--- config.mk ---
export PLATFORM = ihp-sg13g2
export DESIGN_NAME = max_subtract_flat
export DESIGN_NICKNAME = d
export VERILOG_FILES = /design/src/rtl/max_subtract_if.sv /design/src/rtl/max_subtract.sv /design/src/flat_wrapper.sv
export SDC_FILE = /design/constraint.sdc
export NUM_CORES = 1
export LEC_CHECK = 0
export BUFFER_PORTS_ARGS = -buffer_cell sg13g2_buf_2
export CORE_UTILIZATION = 45
export DETAILED_ROUTE_END_ITERATION = 10
export PLACE_DENSITY = 0.69
export SYNTH_ARGS = -nofsm -noshare
export SYNTH_HDL_FRONTEND = slang
export SYNTH_SLANG_ARGS = --single-unit
--- constraint.sdc ---
create_clock -name clk -period 12.42 [get_ports clk]
set_input_delay 3.726 -clock clk [delete_from_list [all_inputs] [get_ports clk]]
set_output_delay 3.726 -clock clk [all_outputs]
set_load 0.02 [all_outputs]
--- src/rtl/max_subtract_if.sv ---
// Handshake bundle between the sample/max-finder side, max_subtract and the exp stage.
interface max_subtract_if #(
    parameter int DW = 32
);
    logic          start;
    logic [DW-1:0] din;
    logic          din_valid;
    logic [DW-1:0] max_in;
    logic          max_valid;
    logic [DW-1:0] out_data;
    logic          out_valid;
    logic          out_ready;
    logic          out_last;
    logic          done;

    modport master (
        output start, din, din_valid, max_in, max_valid, out_ready,
        input  out_data, out_valid, out_last, done
    );

    modport slave (
        input  start, din, din_valid, max_in, max_valid, out_ready,
        output out_data, out_valid, out_last, done
    );
endinterface

--- src/rtl/max_subtract.sv ---
// Buffers one vector of N signed samples, latches the vector max, then streams
// saturated (x_i - max) to the exp stage over a valid/ready handshake.
module max_subtract #(
    parameter int DW = 32,
    parameter int N  = 32
) (
    input  logic          clk,
    input  logic          rst,
    max_subtract_if.slave bus
);
    localparam int            AW       = (N > 1) ? $clog2(N) : 1;
    localparam logic [AW-1:0] LAST_IDX = AW'(N - 1);

    typedef enum logic [2:0] {
        S_IDLE,
        S_LOAD,
        S_WAIT_MAX,
        S_EMIT,
        S_DONE
    } state_t;

    state_t               state_q, state_d;
    logic [N-1:0][DW-1:0] mem_q, mem_d;
    logic [AW-1:0]        wr_cnt_q, wr_cnt_d;
    logic [AW-1:0]        rd_idx_q, rd_idx_d;
    logic [DW-1:0]        max_q, max_d;
    logic                 max_seen_q, max_seen_d;
    logic [DW-1:0]        out_data_q, out_data_d;
    logic                 out_valid_q, out_valid_d;
    logic                 out_last_q, out_last_d;
    logic                 done_q, done_d;
    logic                 load_out;
    logic [AW-1:0]        rd_sel;

    // Difference at DW+1 bits, clamped to [-2^(DW-1), 0]; sign bits pick the clamp.
    function automatic logic [DW-1:0] sat_sub(input logic [DW-1:0] x, input logic [DW-1:0] m);
        logic [DW:0] diff;
        diff = {x[DW-1], x} - {m[DW-1], m};
        if (!diff[DW])
            return '0;
        else if (!diff[DW-1])
            return {1'b1, {(DW-1){1'b0}}};
        else
            return diff[DW-1:0];
    endfunction

    always_comb begin
        state_d     = state_q;
        mem_d       = mem_q;
        wr_cnt_d    = wr_cnt_q;
        rd_idx_d    = rd_idx_q;
        max_d       = max_q;
        max_seen_d  = max_seen_q;
        out_data_d  = out_data_q;
        out_valid_d = out_valid_q;
        out_last_d  = out_last_q;
        done_d      = 1'b0;
        load_out    = 1'b0;
        rd_sel      = rd_idx_q;

        case (state_q)
            S_IDLE: begin
                if (bus.start)
                    state_d = S_LOAD;
            end
            S_LOAD: begin
                if (bus.din_valid) begin
                    mem_d[wr_cnt_q] = bus.din;
                    wr_cnt_d        = wr_cnt_q + 1'b1;
                    if (wr_cnt_q == LAST_IDX) begin
                        wr_cnt_d = '0;
                        state_d  = max_seen_q ? S_EMIT : S_WAIT_MAX;
                    end
                end
            end
            S_WAIT_MAX: begin
                if (max_seen_q || bus.max_valid)
                    state_d = S_EMIT;
            end
            S_EMIT: begin
                // Output register doubles as the registered buffer read.
                if (!out_valid_q) begin
                    load_out = 1'b1;
                end else if (bus.out_ready) begin
                    if (out_last_q) begin
                        out_valid_d = 1'b0;
                        out_last_d  = 1'b0;
                        done_d      = 1'b1;
                        state_d     = S_DONE;
                    end else begin
                        rd_sel   = rd_idx_q + 1'b1;
                        rd_idx_d = rd_sel;
                        load_out = 1'b1;
                    end
                end
            end
            S_DONE: begin
                wr_cnt_d   = '0;
                rd_idx_d   = '0;
                max_seen_d = 1'b0;
                state_d    = S_IDLE;
            end
            default: state_d = S_IDLE;
        endcase

        // First strobe of the vector wins.
        if ((state_q == S_LOAD || state_q == S_WAIT_MAX) && bus.max_valid && !max_seen_q) begin
            max_d      = bus.max_in;
            max_seen_d = 1'b1;
        end

        if (load_out) begin
            out_valid_d = 1'b1;
            out_data_d  = sat_sub(mem_q[rd_sel], max_q);
            out_last_d  = (rd_sel == LAST_IDX);
        end
    end

    always_ff @(posedge clk) begin
        if (!rst) begin
            state_q     <= S_IDLE;
            wr_cnt_q    <= '0;
            rd_idx_q    <= '0;
            max_q       <= '0;
            max_seen_q  <= 1'b0;
            out_data_q  <= '0;
            out_valid_q <= 1'b0;
            out_last_q  <= 1'b0;
            done_q      <= 1'b0;
        end else begin
            state_q     <= state_d;
            wr_cnt_q    <= wr_cnt_d;
            rd_idx_q    <= rd_idx_d;
            max_q       <= max_d;
            max_seen_q  <= max_seen_d;
            out_data_q  <= out_data_d;
            out_valid_q <= out_valid_d;
            out_last_q  <= out_last_d;
            done_q      <= done_d;
        end
    end

    // Sample storage carries no reset; contents are rewritten every vector.
    always_ff @(posedge clk) begin
        mem_q <= mem_d;
    end

    assign bus.out_data  = out_data_q;
    assign bus.out_valid = out_valid_q;
    assign bus.out_last  = out_last_q;
    assign bus.done      = done_q;
endmodule

--- src/flat_wrapper.sv ---
// flat-port wrapper written by rule: the top's interface ports become plain ports
module max_subtract_flat 
#(
    parameter int DW = 32,
    parameter int N  = 32
)
  (clk, rst, bus_start, bus_din, bus_din_valid, bus_max_in, bus_max_valid, bus_out_ready, bus_out_data, bus_out_valid, bus_out_last, bus_done);
  max_subtract_if #(.DW(DW)) bus_i ();
  input  logic clk;
  input  logic rst;
  input wire logic [$bits(bus_i.start)-1:0] bus_start;
  input wire logic [$bits(bus_i.din)-1:0] bus_din;
  input wire logic [$bits(bus_i.din_valid)-1:0] bus_din_valid;
  input wire logic [$bits(bus_i.max_in)-1:0] bus_max_in;
  input wire logic [$bits(bus_i.max_valid)-1:0] bus_max_valid;
  input wire logic [$bits(bus_i.out_ready)-1:0] bus_out_ready;
  output wire logic [$bits(bus_i.out_data)-1:0] bus_out_data;
  output wire logic [$bits(bus_i.out_valid)-1:0] bus_out_valid;
  output wire logic [$bits(bus_i.out_last)-1:0] bus_out_last;
  output wire logic [$bits(bus_i.done)-1:0] bus_done;
  assign bus_i.start = bus_start;
  assign bus_i.din = bus_din;
  assign bus_i.din_valid = bus_din_valid;
  assign bus_i.max_in = bus_max_in;
  assign bus_i.max_valid = bus_max_valid;
  assign bus_i.out_ready = bus_out_ready;
  assign bus_out_data = bus_i.out_data;
  assign bus_out_valid = bus_i.out_valid;
  assign bus_out_last = bus_i.out_last;
  assign bus_done = bus_i.done;
  max_subtract #(.DW(DW), .N(N)) u_core (.clk(clk), .rst(rst), .bus(bus_i));
endmodule
### After elaboration in Yosys (flattened, before gate mapping)

Index checks and enable logic that the tools add are counted.

* $add $sub $neg: 3
* mux-type cells: 39
* equality and inequality tests: 13
* reductions and logical operators: 18
* order comparisons: 3

Operator list (number)
* 1024-bit bitwise mux: 1
* 32-bit binary-select mux with 5-bit select: 1
* 32-bit demux with 5-bit select: 1
* 32-bit two-way mux: 3
* 32-bit by 32-bit subtractor with 33-bit output: 1
* 31-bit two-way mux: 1
* 5-bit two-way mux: 6
* 3-bit two-way mux: 7
* 5-bit case mux with 2 select lines: 2
* 1-bit two-way mux: 16
* 5-bit by 6-bit less-than comparator with 1-bit output (second input constant): 2
* 3-bit case mux with 4 select lines: 1
* 2-bit nonzero test: 6
* 5-bit by 1-bit adder with 5-bit output (second input constant): 2
* 5-bit == test (second input constant): 2
* 2-bit by 1-bit != test with 1-bit output (second input constant): 4
* 7-bit AND reduction: 1
* 3-bit by 2-bit == test with 1-bit output (second input constant): 2
* 2-bit != test (second input constant): 3
* 5-bit by 1-bit greater-or-equal comparator with 1-bit output (second input constant): 1
* 2-bit AND reduction: 2
* 4-bit AND reduction: 1
* 3-bit by 1-bit == test with 1-bit output (second input constant): 1
* 3-bit == test (second input constant): 1
* 5 further kinds: 8

* input port bits: 70
* register bits after elaboration: 1105

### Logic depth before layout (Yosys ltp)

Gate-level depths: netlist (run 1).

* word-level depth: 10
* mapped depth: 34
* depth with buffers taken out: 20

### Least setup slack after synthesis (run 1)

No wires, ideal clock.

* path type: input to register
* start point: input bus_out_ready
* end point: register u_core.out_data_q[6], in the netlist u_core.bus.out_data[6]
* data required time: 12.292 ns
* arrival: 7.123 ns
* cell stages on the path: 32
* slack: 5.169 ns
* cells stage by stage: buf_4 -> and4_1 -> buf_2 -> nand3_1 -> buf_2 -> nand2_1 -> buf_8 -> buf_8 -> buf_8 -> buf_8 -> buf_4 -> buf_2 -> mux4_1 -> a22oi_1 -> nand3_1 -> a21oi_1 -> nand2b_1 -> nand4_1 -> or4_1 -> a21oi_1 -> a221oi_1 -> buf_4 -> a221oi_1 -> o21ai_1 -> nand3_1 -> buf_4 -> o21ai_1 -> nand4_1 -> nand3_1 -> buf_8 -> buf_8 -> o21ai_1

* word-level cells in the longest chain between the ends: 8

RTL lines
* from (decl): RTL line flat_wrapper.sv:16 `input wire logic [$bits(bus_i.out_ready)-1:0] bus_out_ready;`
* 5-bit two-way mux: RTL line max_subtract.sv:84 `end else if (bus.out_ready) begin`
* 5-bit two-way mux: RTL line max_subtract.sv:82 `if (!out_valid_q) begin`
* 5-bit two-way mux: RTL line max_subtract.sv:61 `case (state_q)`
* 32-bit binary-select mux with 5-bit select: RTL line max_subtract.sv:114 `out_data_d = sat_sub(mem_q[rd_sel], max_q);`
* 32-bit two-way mux (not written as such): RTL line max_subtract.sv:114
* 32-bit by 32-bit subtractor with 33-bit output: RTL line max_subtract.sv:38 `diff = {x[DW-1], x} - {m[DW-1], m};`
* 31-bit two-way mux: RTL line max_subtract.sv:41 `else if (!diff[DW-1])`
* 32-bit two-way mux: RTL line max_subtract.sv:39 `if (!diff[DW])`
* to (signal assigned): RTL line max_subtract.sv:136 `out_data_q <= out_data_d;`
* to (decl): RTL line max_subtract.sv:28 `logic [DW-1:0] out_data_q, out_data_d;`

Several ways; a longest one is shown, not always the timed one. The select of a mux whose other input is x is not followed.
A chain may end at the register's enable or synchronous reset.

### Worst setup path after layout (run 1)

* start point: input bus_out_ready
* end point: register u_core.out_data_q[17], in the netlist u_core.bus.out_data[17]

Same word-level chain as after synthesis.

==> impl_results.md, run 1 <==
* Outcome: finished with violations
* Failing checks: max-fanout violations
* Layout cell share with drive strength beyond 1 at 5.42%
* Hold_buf cts at 0
* Area leader, netlist: dfrbpq_1
* Tap cells at 0
* CP dominant cell by count: buf_1
* Largest delay contributor family on the critical path: simple AND/OR/NAND/NOR gates
* DR vias at 37549
* First-pass GRT wire length at between 300000 and 400000 um
* Total GRT Usage at about 11%
* Cts bufs inserted at 188
* Critical setup path kind: in2reg
* I/O Buffers at ~100
* Largest net degree at the start of global routing at 17
* RSZ-0062 raised after global routing: false
* Main area contributors after synthesis: dfrbpq_1, mux2_1, mux4_1
* Final min period at 9.93 ns
* Area of the multi-input gates at ~0.041 mm2
* Die H at slightly above 500 um
* Final setup vio count at 0
* P per Cell Area at between 70 and 80 mW/mm2
* Core area at 0.221 mm2
* Post-Place Cells at ~5600
* Die area at about 0.26 mm2
* Num rows at 124
* Crit path buffers/inverters at 9
* CTS tree: done
* Crit path largest cell delay at roughly 0.63 ns
* Non-filler cells, final at ~5800
* Crit path max-delay cell type: a221oi_1
* Total of max-cap violations at 0
* Register Area at ~0.054 mm2
* Setup TNS at 0 ns
* Share of the synthesized area in the top cell type at 53.8%
* Max-fanout violation count at 1
* Initial Utilization at a little under half
* Worst EP arrival at between 10 and 15 ns
* Clk pin slew, worst setup/hold paths at approximately 0.020 ns
* Die width at 508 um
* CP startpoint kind: primary input
* H-tree levels at 5
* Fillcell total at around 11000
* Slew margin rel. at about 61%
* Critical path peak fanout at 8
* Vias per std cell at about 6.5
* Final hold viol count at 0
* WL/cell at a little under 40 um
* WL final at 224000 um
* Worst-case clock buffer depth at 4
* CTS Root Cell: buf_16
* CP Capture Type: flop
* Comb power frac at under 10%
* Post-DRT Antenna Nets at 0
* CTS resizes at 0
* Sw Ratio at between 15 and 20%
* FF+latch count, synth at ~1100
* Clock group share of total power at between 30% and 40%
* Mean Syn Cell Area at roughly 23 um2
* Post-CTS Setup Repair Bufs at 0
* CTS sink count at ~1100
* Area Growth Syn to Fin at 16.7%
* Pleak at approximately 7300 nW
* Sequential fraction of the synthesis area at a little over half
* Final Cycle Share at roughly 80%
* Vias in the first global route at around 39000
* Cells after Synth at about 4400
* Hold Crit Class: reg2reg
* Pwr Total at 8.81 mW
* Yosys warnings at 1
* Cell Int Power at 7.40 mW
* 1st-iter DRT viols at between 2000 and 3000
* Netlist cell types at 34
* Most frequent cells in the layout: dfrbpq_1, tiehi, mux2_1
* Seq pwr share at a little under three fifths
* Worst-margin pin slew at slightly below 1 ns
* DRC Markers at 0
* Ports at approximately 110
* Initial antenna violation count at 2
* Post-DP HPWL at 167000 um
* Slew Viols, Final at 0
* Grt ovf at 0
* Sw power at around 1.4 mW
* Clk_skew at about 0.014 ns
* Nets at just under 6000
* Reg-to-reg slack, setup at 5.63 ns
* Post-Syn Area at between 0.1 and 0.15 mm2
* Worst IR drop on VDD at around 2500 uV
* Fmax at 101 MHz
* Initial DRT Pass Iterations at 4
* Critical path data required time at about 13 ns
* RD Place Congestion at 0.512
* Clock Latency Late Sink at 0.42 ns
* Diode count at 0
power by group through the flow:
stage                     Sequential, mW  Combinational (mW)  Clock [mW]
final                               4.93               0.389        3.50
after CTS                           4.93               0.382        3.49
after detailed placement            4.97               0.380           0
after floorplan                     4.95               0.296           0
after global placement              4.97               0.374           0
after global routing                4.93               0.430        3.62
worst paths after layout:
check	cells after the start	end	from
worst max-delay path	29	u_core.bus.out_data[17]	bus_out_ready
worst min-delay path	2	u_core.bus.out_data[26]	u_core.bus.out_data[26]
worst max register to register	28	u_core.bus.out_data[17]	u_core.bus.out_last
worst min register to register	2	u_core.bus.out_data[26]	u_core.bus.out_data[26]
synth_stat cells:
cell and instances:
a21oi_1 154, buf_2 78, a221oi_1 88, xor2_1 10, a21o_1 29, nand2_1 238
or4_1 9, nor4_1 33, nand3_1 66, o21ai_1 200, nor3_2 4, buf_4 62
nand4_1 20, inv_1 112, buf_1 385, a21oi_2 1, a22oi_1 45, nor2b_1 27
mux2_1 1083, nand2b_1 102, dfrbpq_1 1105, mux4_1 211, nand3b_1 9, xnor2_1 46
or2_1 31, and2_1 37, nor4_2 2, buf_8 23, or3_1 9, and4_1 8
nor2_1 122, nor3_1 74, and3_1 19, tiehi 1
cells by family after synthesis:
logic type | Yosys count | share of synthesized area [%]
mux | 1294 | 27.5
flops | 1105 | 53.8
simple gates | 810 | 7.03
buf+inv | 660 | 5.52
compound gates | 517 | 5.33
xor+xnor | 56 | 0.808
other cells | 1 | 0.00721
tightest hold or removal path, delay by kind of cell, from the launching register on:
family,cells,cell delay (ns)
and+or+nand+nor,1,0.04
AOI/OAI and AO/OA,1,0.04
DFF,1,0.18
cell type report:
class	instances	share of cell area, %
Clock inverter	1	0.00464
Timing Repair Buffer	612	3.95
Sequential cell	1105	46.1
Multi-Input combinational cell	2677	34.9
Tie cell	1105	6.83
Inverter	112	0.519
Clock buffer	200	7.73
layer usage:
metal / routed length [um] / vias up / GRT usage (%)
Metal2: 111000 / 17785 / 25.5
Metal5: 271 / - / 0
Metal1: - / 18574 / -
Metal4: 10800 / 27 / 0.832
Metal3: 103000 / 1163 / 18.4
per-stage QoR:
step	worst slack [ns]	util, %	instance area [um2]	hold WS, ns
final	2.49	53.0	117000	0.285
after floorplan	5.17	-	109000	0.276
after global placement	1.97	48.9	108000	0.273
after global routing	1.86	53.0	117000	0.306
after CTS	2.38	53.0	117000	0.288
after detailed placement	1.88	48.9	108000	0.282
flip-flops by register name, summed over array words and instances, names as in the netlist:
name	count
u_core.mem_q	1024
u_core.bus.out_data	32
u_core.max_q	32
u_core.rd_idx_q	5
u_core.wr_cnt_q	5
u_core.state_q	3
u_core.bus.done	1
u_core.bus.out_last	1
u_core.bus.out_valid	1
u_core.max_seen_q	1
Note: power is estimated with default switching activity, not from simulation.
==> run 2, diff against run 1 <==
--- a/config.mk
+++ b/config.mk
@@ -8,7 +8,7 @@
 export BUFFER_PORTS_ARGS = -buffer_cell sg13g2_buf_2
 export CORE_UTILIZATION = 45
 export DETAILED_ROUTE_END_ITERATION = 10
-export PLACE_DENSITY = 0.69
+export PLACE_DENSITY = 0.71
 export SYNTH_ARGS = -nofsm -noshare
 export SYNTH_HDL_FRONTEND = slang
 export SYNTH_SLANG_ARGS = --single-unit
==> constraint.sdc (replaced) <==
create_clock -name clk -period 8.7 [get_ports clk]
set_input_delay 2.61 -clock clk [delete_from_list [all_inputs] [get_ports clk]]
set_output_delay 2.61 -clock clk [all_outputs]
set_load 0.02 [all_outputs]
==> run 2 against run 1 <==
Effect of this change:
- the flow still finishes with violations (max-fanout violations)
- final cell count grew 0.26%
- largest power group unchanged
- clock-buffer cell count is the same
- design area grew 0.20%
- critical path depth shrank 2
- clock skew grew 0.0020 ns
- highest routed layer unchanged
==> impl_results.md, run 2 (synthesis gave the netlist of run 1 again) <==
* Outcome: finished with violations
* Failing checks: max-fanout violations
* Hold Crit Class: reg2reg
* Initial Utilization at 45.5% (unchanged)
* WL final at 221000 um (-1.6%)
* DRC Markers at 0 (unchanged)
* Final core utilization at 53.1% (+0.11 points)
* CTS Root Cell: buf_16
* Fillcell total at 11322 (-0.53%)
* CP Capture Type: flop
* Reg2reg end: u_core.bus.out_data[7]
* CTS sink count at 1105 (unchanged)
* Fmax at ~120 MHz
* Core area at 0.221 mm2 (unchanged)
* H-tree levels at 5 (unchanged)
* Depth of the worst register-to-register path at 27 (-3.6%)
* Area of the multi-input gates at 0.0409 mm2 (unchanged)
* Nets at 5886 (+0.26%)
* Clk pin slew, worst setup/hold paths at 0.02 ns (about the same)
* Worst-margin pin slew at 1.03 ns (+0.0439 ns)
* Register Area at 0.0541 mm2 (unchanged)
* Hold Startpoint: u_core.bus.out_data[16]
* WL/cell at 37.9 um (-1.9%)
* Final Cycle Share at between 90% and 100%
* Worst-case clock buffer depth at 4 (unchanged)
* Total GRT Usage at 10.8% (-0.19 points)
* Worst EP arrival at 8.32 ns (-1.89 ns)
* Initial DRT Pass Iterations at 5 (+1)
* RD Place Congestion at 0.508 (-0.78%)
* P per Cell Area at 107 mW/mm2 (+42%)
* CP dominant cell by count: buf_1
* Critical setup path kind: in2reg
* Critical path data required time at 8.98 ns (-3.73 ns)
* Place WS at 0.210 ns (-1.67 ns)
* Post-CTS Setup Repair Bufs at 0 (unchanged)
* Vias in the first global route at 38462 (-0.66%)
* Largest net degree at the start of global routing at 17 (unchanged)
* Ports at 105 (unchanged)
* Clk_skew at 0.0162 ns (+0.00196 ns)
* Hold path depth at 2 (unchanged)
* Slew Viols, Final at 0 (unchanged)
* Max reg flops at 1024 (unchanged)
* Top reg by flops: u_core.mem_q
* Crit path max-delay cell type: a221oi_1
* Setup TNS at 0 ns (unchanged)
* Final setup margin at 0.656 ns (-1.84 ns)
* Total of max-cap violations at 0 (unchanged)
* Die H at 508 um (unchanged)
* CTS tree: done
* Post-DP HPWL at 165000 um (-1.4%)
* Most frequent cells in the layout: dfrbpq_1, tiehi, mux2_1
* Slew margin rel. at 59.0% (-1.7 points)
* Die width at 508 um (unchanged)
* Cts bufs inserted at 188 (unchanged)
* Post-DRT Antenna Nets at 0 (unchanged)
* Diode count at 0 (unchanged)
* Final setup vio count at 0 (unchanged)
* Tap cells at 0 (unchanged)
* Vias per std cell at 6.44 (-0.36%)
* Num rows at 124 (unchanged)
* Critical path peak fanout at 8 (unchanged)
* Final min period at ~8.0 ns
* First-pass GRT wire length at 318000 um (-1.3%)
* Reg2Reg Launch Point: u_core.state_q[2]
* Worst IR drop on VDD at 2620 uV (+5.5%)
* Final hold viol count at 0 (unchanged)
* Area Growth Syn to Fin at 16.9%
* I/O Buffers at 104 (unchanged)
* Die area at 0.258 mm2 (unchanged)
* Hold worst-path end: u_core.bus.out_data[16]
* Max-fanout violation count at 1 (unchanged)
* Hold_buf cts at 0 (unchanged)
* Initial antenna violation count at 2 (unchanged)
* Grt ovf at 0 (unchanged)
* Layout cell share with drive strength beyond 1 at 5.87% (+0.45 points)
* Pleak at 7280 nW (about the same)
* Pwr Total at 12.6 mW (+43%)
* 1st-iter DRT viols at 2473 (-1.8%)
* Crit path largest cell delay at 0.51 ns (-0.12 ns)
* CP startpoint kind: primary input
* RSZ-0062 raised after global routing: false
* Reg-to-reg slack, setup at 2.32 ns (-3.31 ns)
* CTS resizes at 0 (unchanged)
* Clock Latency Late Sink at 0.42 ns (about the same)
* DR vias at 37511 (-0.10%)
run 2: how the worst max path moves through the flow:
| stage | cells after the start | slack, ns | endpoint | start |
|---|---|---|---|---|
| 2_1_floorplan | 32 | 2.57 | u_core.bus.out_data[6] | bus_out_ready |
| 3_3_place_gp | 27 | 0.22 | u_core.bus.out_data[1] | bus_out_ready |
| 3_5_place_dp | 27 | 0.21 | u_core.bus.out_data[7] | bus_out_ready |
| 4_1_cts | 27 | 0.70 | u_core.bus.out_data[20] | bus_out_ready |
| 5_1_grt | 27 | 0.27 | u_core.bus.out_data[7] | bus_out_ready |
| 6_report | 27 | 0.66 | u_core.bus.out_data[7] | bus_out_ready |
run 2: cell type report:
type                            instances  area share [%]
Clock buffer                          200            7.71
Multi-Input combinational cell       2677            34.8
Clock inverter                          1         0.00463
Inverter                              112           0.518
Tie cell                             1105            6.82
Timing Repair Buffer                  627            4.15
Sequential cell                      1105            46.0
run 2: power breakdown:
group	switching (mW)	total, mW	internal, mW
Clock	1.63	4.98	3.34
Sequential	0.0423	7.04	6.99
Combinational	0.340	0.565	0.224
run 2: per-layer routing:
layer | up-vias | GRT usage (%) | routed length (um) | part of all wire (%)
Metal3 | 1083 | 17.5 | 98500 | 45
Metal4 | 29 | 0.865 | 10400 | 4.7
Metal2 | 17792 | 25.7 | 112000 | 51
Metal5 | - | 0 | 154 | 0.070
Metal1 | 18607 | - | - | -
run 2: critical path: cells and delay by family:
family	cells	cell delay [ns]
buffers and inverters	7	1.55
AO/OA/AOI/OAI	7	1.73
AND/OR/NAND/NOR	12	2.11
XOR/XNOR	1	0.30
run 2: per-stage QoR:
step / instances / hold WS, ns / cell area [um2]
after floorplan: 5547 / 0.276 / 109000
after global routing: 5827 / 0.304 / 118000
after detailed placement: 5626 / 0.277 / 109000
after global placement: 5626 / 0.274 / 109000
after CTS: 5827 / 0.285 / 118000
final: 5827 / 0.282 / 118000
==> run 3, diff against run 2 <==
--- a/config.mk
+++ b/config.mk
@@ -5,6 +5,7 @@
 export SDC_FILE = /design/constraint.sdc
 export NUM_CORES = 1
 export LEC_CHECK = 0
+export ABC_AREA = 1
 export BUFFER_PORTS_ARGS = -buffer_cell sg13g2_buf_2
 export CORE_UTILIZATION = 45
 export DETAILED_ROUTE_END_ITERATION = 10
==> run 3 against run 2 <==
Effect of this change:
- the run still ends with max-fanout violations unresolved
- utilization grew 0.14 points
- register-to-register slack gained 0.40 ns
- largest power group unchanged
- final cell count increased by 37%
- hold slack better by 0.0023 ns
- critical path type unchanged
==> impl_results.md, run 3 <==
* DP Area at 0.109 mm2 (+0.29%)
* WL/cell at 29.2 um (-23%)
* P per Cell Area at 114 mW/mm2 (+6.6%)
* Largest delay contributor family on the critical path: simple AND/OR/NAND/NOR gates
* Share of the synthesized area in the top cell type at 53.8% (about the same)
* Crit path max-delay cell type: buf_1
* Core area at 0.221 mm2 (unchanged)
* Max-fanout violation count at 1 (unchanged)
* Final min period at 7.68 ns (-0.361 ns)
* Critical path data required time at 8.99 ns (about the same)
* Post-DP HPWL at 176000 um (+6.5%)
* Synth cell count leaders: o21ai_1, nand2_1, dfrbpq_1
* Die area at 0.258 mm2 (about the same)
* Hold path depth at 2 (unchanged)
* Crit path largest cell delay at 0.27 ns (-0.24 ns)
* Initial antenna violation count at 0 (-2)
* Crit path buffers/inverters at 13 (+6)
* CTS tree: done
* Cells after Synth at 6345 (+43%)
* Die width at 508 um (about the same)
* Ports at 105 (unchanged)
* Hold_buf cts at 0 (unchanged)
* Worst IR drop on VDD at 4360 uV (+66%)
* Max reg flops at 1024 (unchanged)
* H-tree levels at 5 (unchanged)
* Netlist cell types at 35 (+2.9%)
* Area Growth Syn to Fin at 17.2%
* CTS Root Cell: buf_16
* CP startpoint kind: primary input
* CP dominant cell by count: nand2_2
* Post-CTS Setup Repair Bufs at 0 (unchanged)
* RD Place Congestion at 0.469 (-7.7%)
* Final instance area at 0.118 mm2 (+0.27%)
* Nets at 8018 (+36%)
* CTS sink count at 1105 (unchanged)
* Vias per std cell at 6.03 (-6.3%)
* WL final at 232000 um (+5.2%)
* Post-DRT Antenna Nets at 0 (unchanged)
* I/O Buffers at 104 (unchanged)
* Clk pin slew, worst setup/hold paths at 0.02 ns (about the same)
* Grt ovf at 0 (unchanged)
* Post-Syn Area at 0.101 mm2 (about the same)
* Sequential fraction of the synthesis area at 53.8% (about the same)
* Most frequent cells in the layout: o21ai_1, nand2_1, dfrbpq_1, tiehi, buf_1
* Clock Latency Late Sink at 0.42 ns (about the same)
* CTS resizes at 0 (unchanged)
* Pleak at 7080 nW (-2.6%)
* 1st-iter DRT viols at 3293 (+33%)
* Yosys warnings at 1 (unchanged)
* Initial Utilization at 45.5% (about the same)
* Outcome: finished with violations
* Main area contributors after synthesis: dfrbpq_1, o21ai_1, nand2_1
* Total GRT Usage at 11.4% (+0.53 points)
* Leading cell type in the layout, fill and taps excluded: o21ai_1
* DR vias at 48023 (+28%)
* Mean Syn Cell Area at 15.9 um2 (-30%)
* Num rows at 124 (unchanged)
* Initial DRT Pass Iterations at 5 (unchanged)
* Area leader, netlist: dfrbpq_1
* Slew margin rel. at 77.0% (+18 points)
* Largest net degree at the start of global routing at 17 (unchanged)
* First-pass GRT wire length at 345000 um (+8.4%)
* Total of max-cap violations at 0 (unchanged)
* Failing checks: max-fanout violations
* Top reg by flops: u_core.mem_q
* Tap cells at 0 (unchanged)
* Depth of the worst register-to-register path at 45 (+67%)
* Critical path peak fanout at 8 (unchanged)
* Final setup vio count at 0 (unchanged)
* Die H at 508 um (about the same)
* Clk_skew at 0.0182 ns (+0.00208 ns)
* Slew Viols, Final at 0 (unchanged)
* Top_reg_cell synth: dfrbpq_1
* Worst-case clock buffer depth at 4 (unchanged)
* Hold Crit Class: reg2reg
* DRC Markers at 0 (unchanged)
* Worst EP arrival at 7.97 ns (-0.35 ns)
* Critical setup path kind: in2reg
* Final hold viol count at 0 (unchanged)
* FF+latch count, synth at 1105 (unchanged)
* CP Capture Type: flop
* Most common cell in the synthesized netlist: o21ai_1
* Diode count at 0 (unchanged)
* Worst-margin pin slew at 0.578 ns (-0.450 ns)
* Vias in the first global route at 46938 (+22%)
* RSZ-0062 raised after global routing: false
* Setup TNS at 0 ns (unchanged)
* Fmax at 130 MHz (+4.7%)
* Levels on crit path at 48 (+78%)
* Layout cell share with drive strength beyond 1 at 5.36% (-0.50 points)
* Cts bufs inserted at 188 (unchanged)
* Final Cycle Share at 88.3% (-4.1 points)
[run 3: cell types whose count changed after synthesis, sizes merged, moves of 211 or more]
cell,before,now
mux2,1083,0
mux4,211,0
nand2,238,1228
nand2b,102,743
nand3,66,606
o21ai,200,1194
[run 3: cell type report]
type	instances	area, um2
tie cells	1105	8020
flip-flops and latches	1105	54100
clock buffers	200	9070
fillers	12299	103000
clock inverters	1	5.44
multi-input cells	4427	38800
repair buffers	890	6660
inverters	231	1330
[run 3: power breakdown]
part	total (mW)	switching, mW	internal [mW]
Combinational	1.18	0.805	0.373
Clock	4.98	1.63	3.34
Sequential	7.29	0.0917	7.20
[run 3: final timing paths]
check                          from                 endpoint  slack [ns]
setup reg to reg  u_core.state_q[0]  u_core.bus.out_data[10]        2.72
hold reg to reg   u_core.mem_q[815]        u_core.mem_q[815]        0.28
hold / removal    u_core.mem_q[815]        u_core.mem_q[815]        0.28
setup / recovery      bus_out_ready  u_core.bus.out_data[10]        1.02
[run 3: cells by family (layout without fill, tap and decap cells)]
family / after synthesis / in the layout / share of synthesized area [%]
buffers and inverters: 812 / 1322 / 7.70
AOI/OAI and AO/OA: 1596 / 1596 / 14.9
and+or+nand+nor: 2816 / 2816 / 23.3
xor gates and xnor gates: 15 / 15 / 0.216
DFF: 1105 / 1105 / 53.8
other: 1 / 1105 / 0.00721
[run 3: metal layers]
layer / vias to the layer above / GRT usage [%] / wire, um
Metal1: 23957 / - / -
Metal4: 19 / 0.644 / 13900
Metal5: - / 0 / 119
Metal3: 1663 / 18.1 / 102000
Metal2: 22384 / 27.6 / 117000
[run 3: stage by stage]
step	cells	hold slack (ns)	utilization [%]	power (mW)	worst slack (ns)
final	7959	0.285	53.3	13.4	1.02
after global routing	7959	0.294	53.3	13.8	0.660
after CTS	7959	0.286	53.3	13.4	1.22
after detailed placement	7758	0.279	49.2	8.50	0.710
after global placement	7758	0.275	49.2	8.47	0.824
after floorplan	7449	0.266	-	8.22	2.40
[run 3: worst reg2reg max path: cells and delay by family, from the launching register on]
family	cells	stage delay (ns)
AND/OR/NAND/NOR	30	3.05
buffers and inverters	13	2.36
AO/OA/AOI/OAI	2	0.24
flip-flops	1	0.22
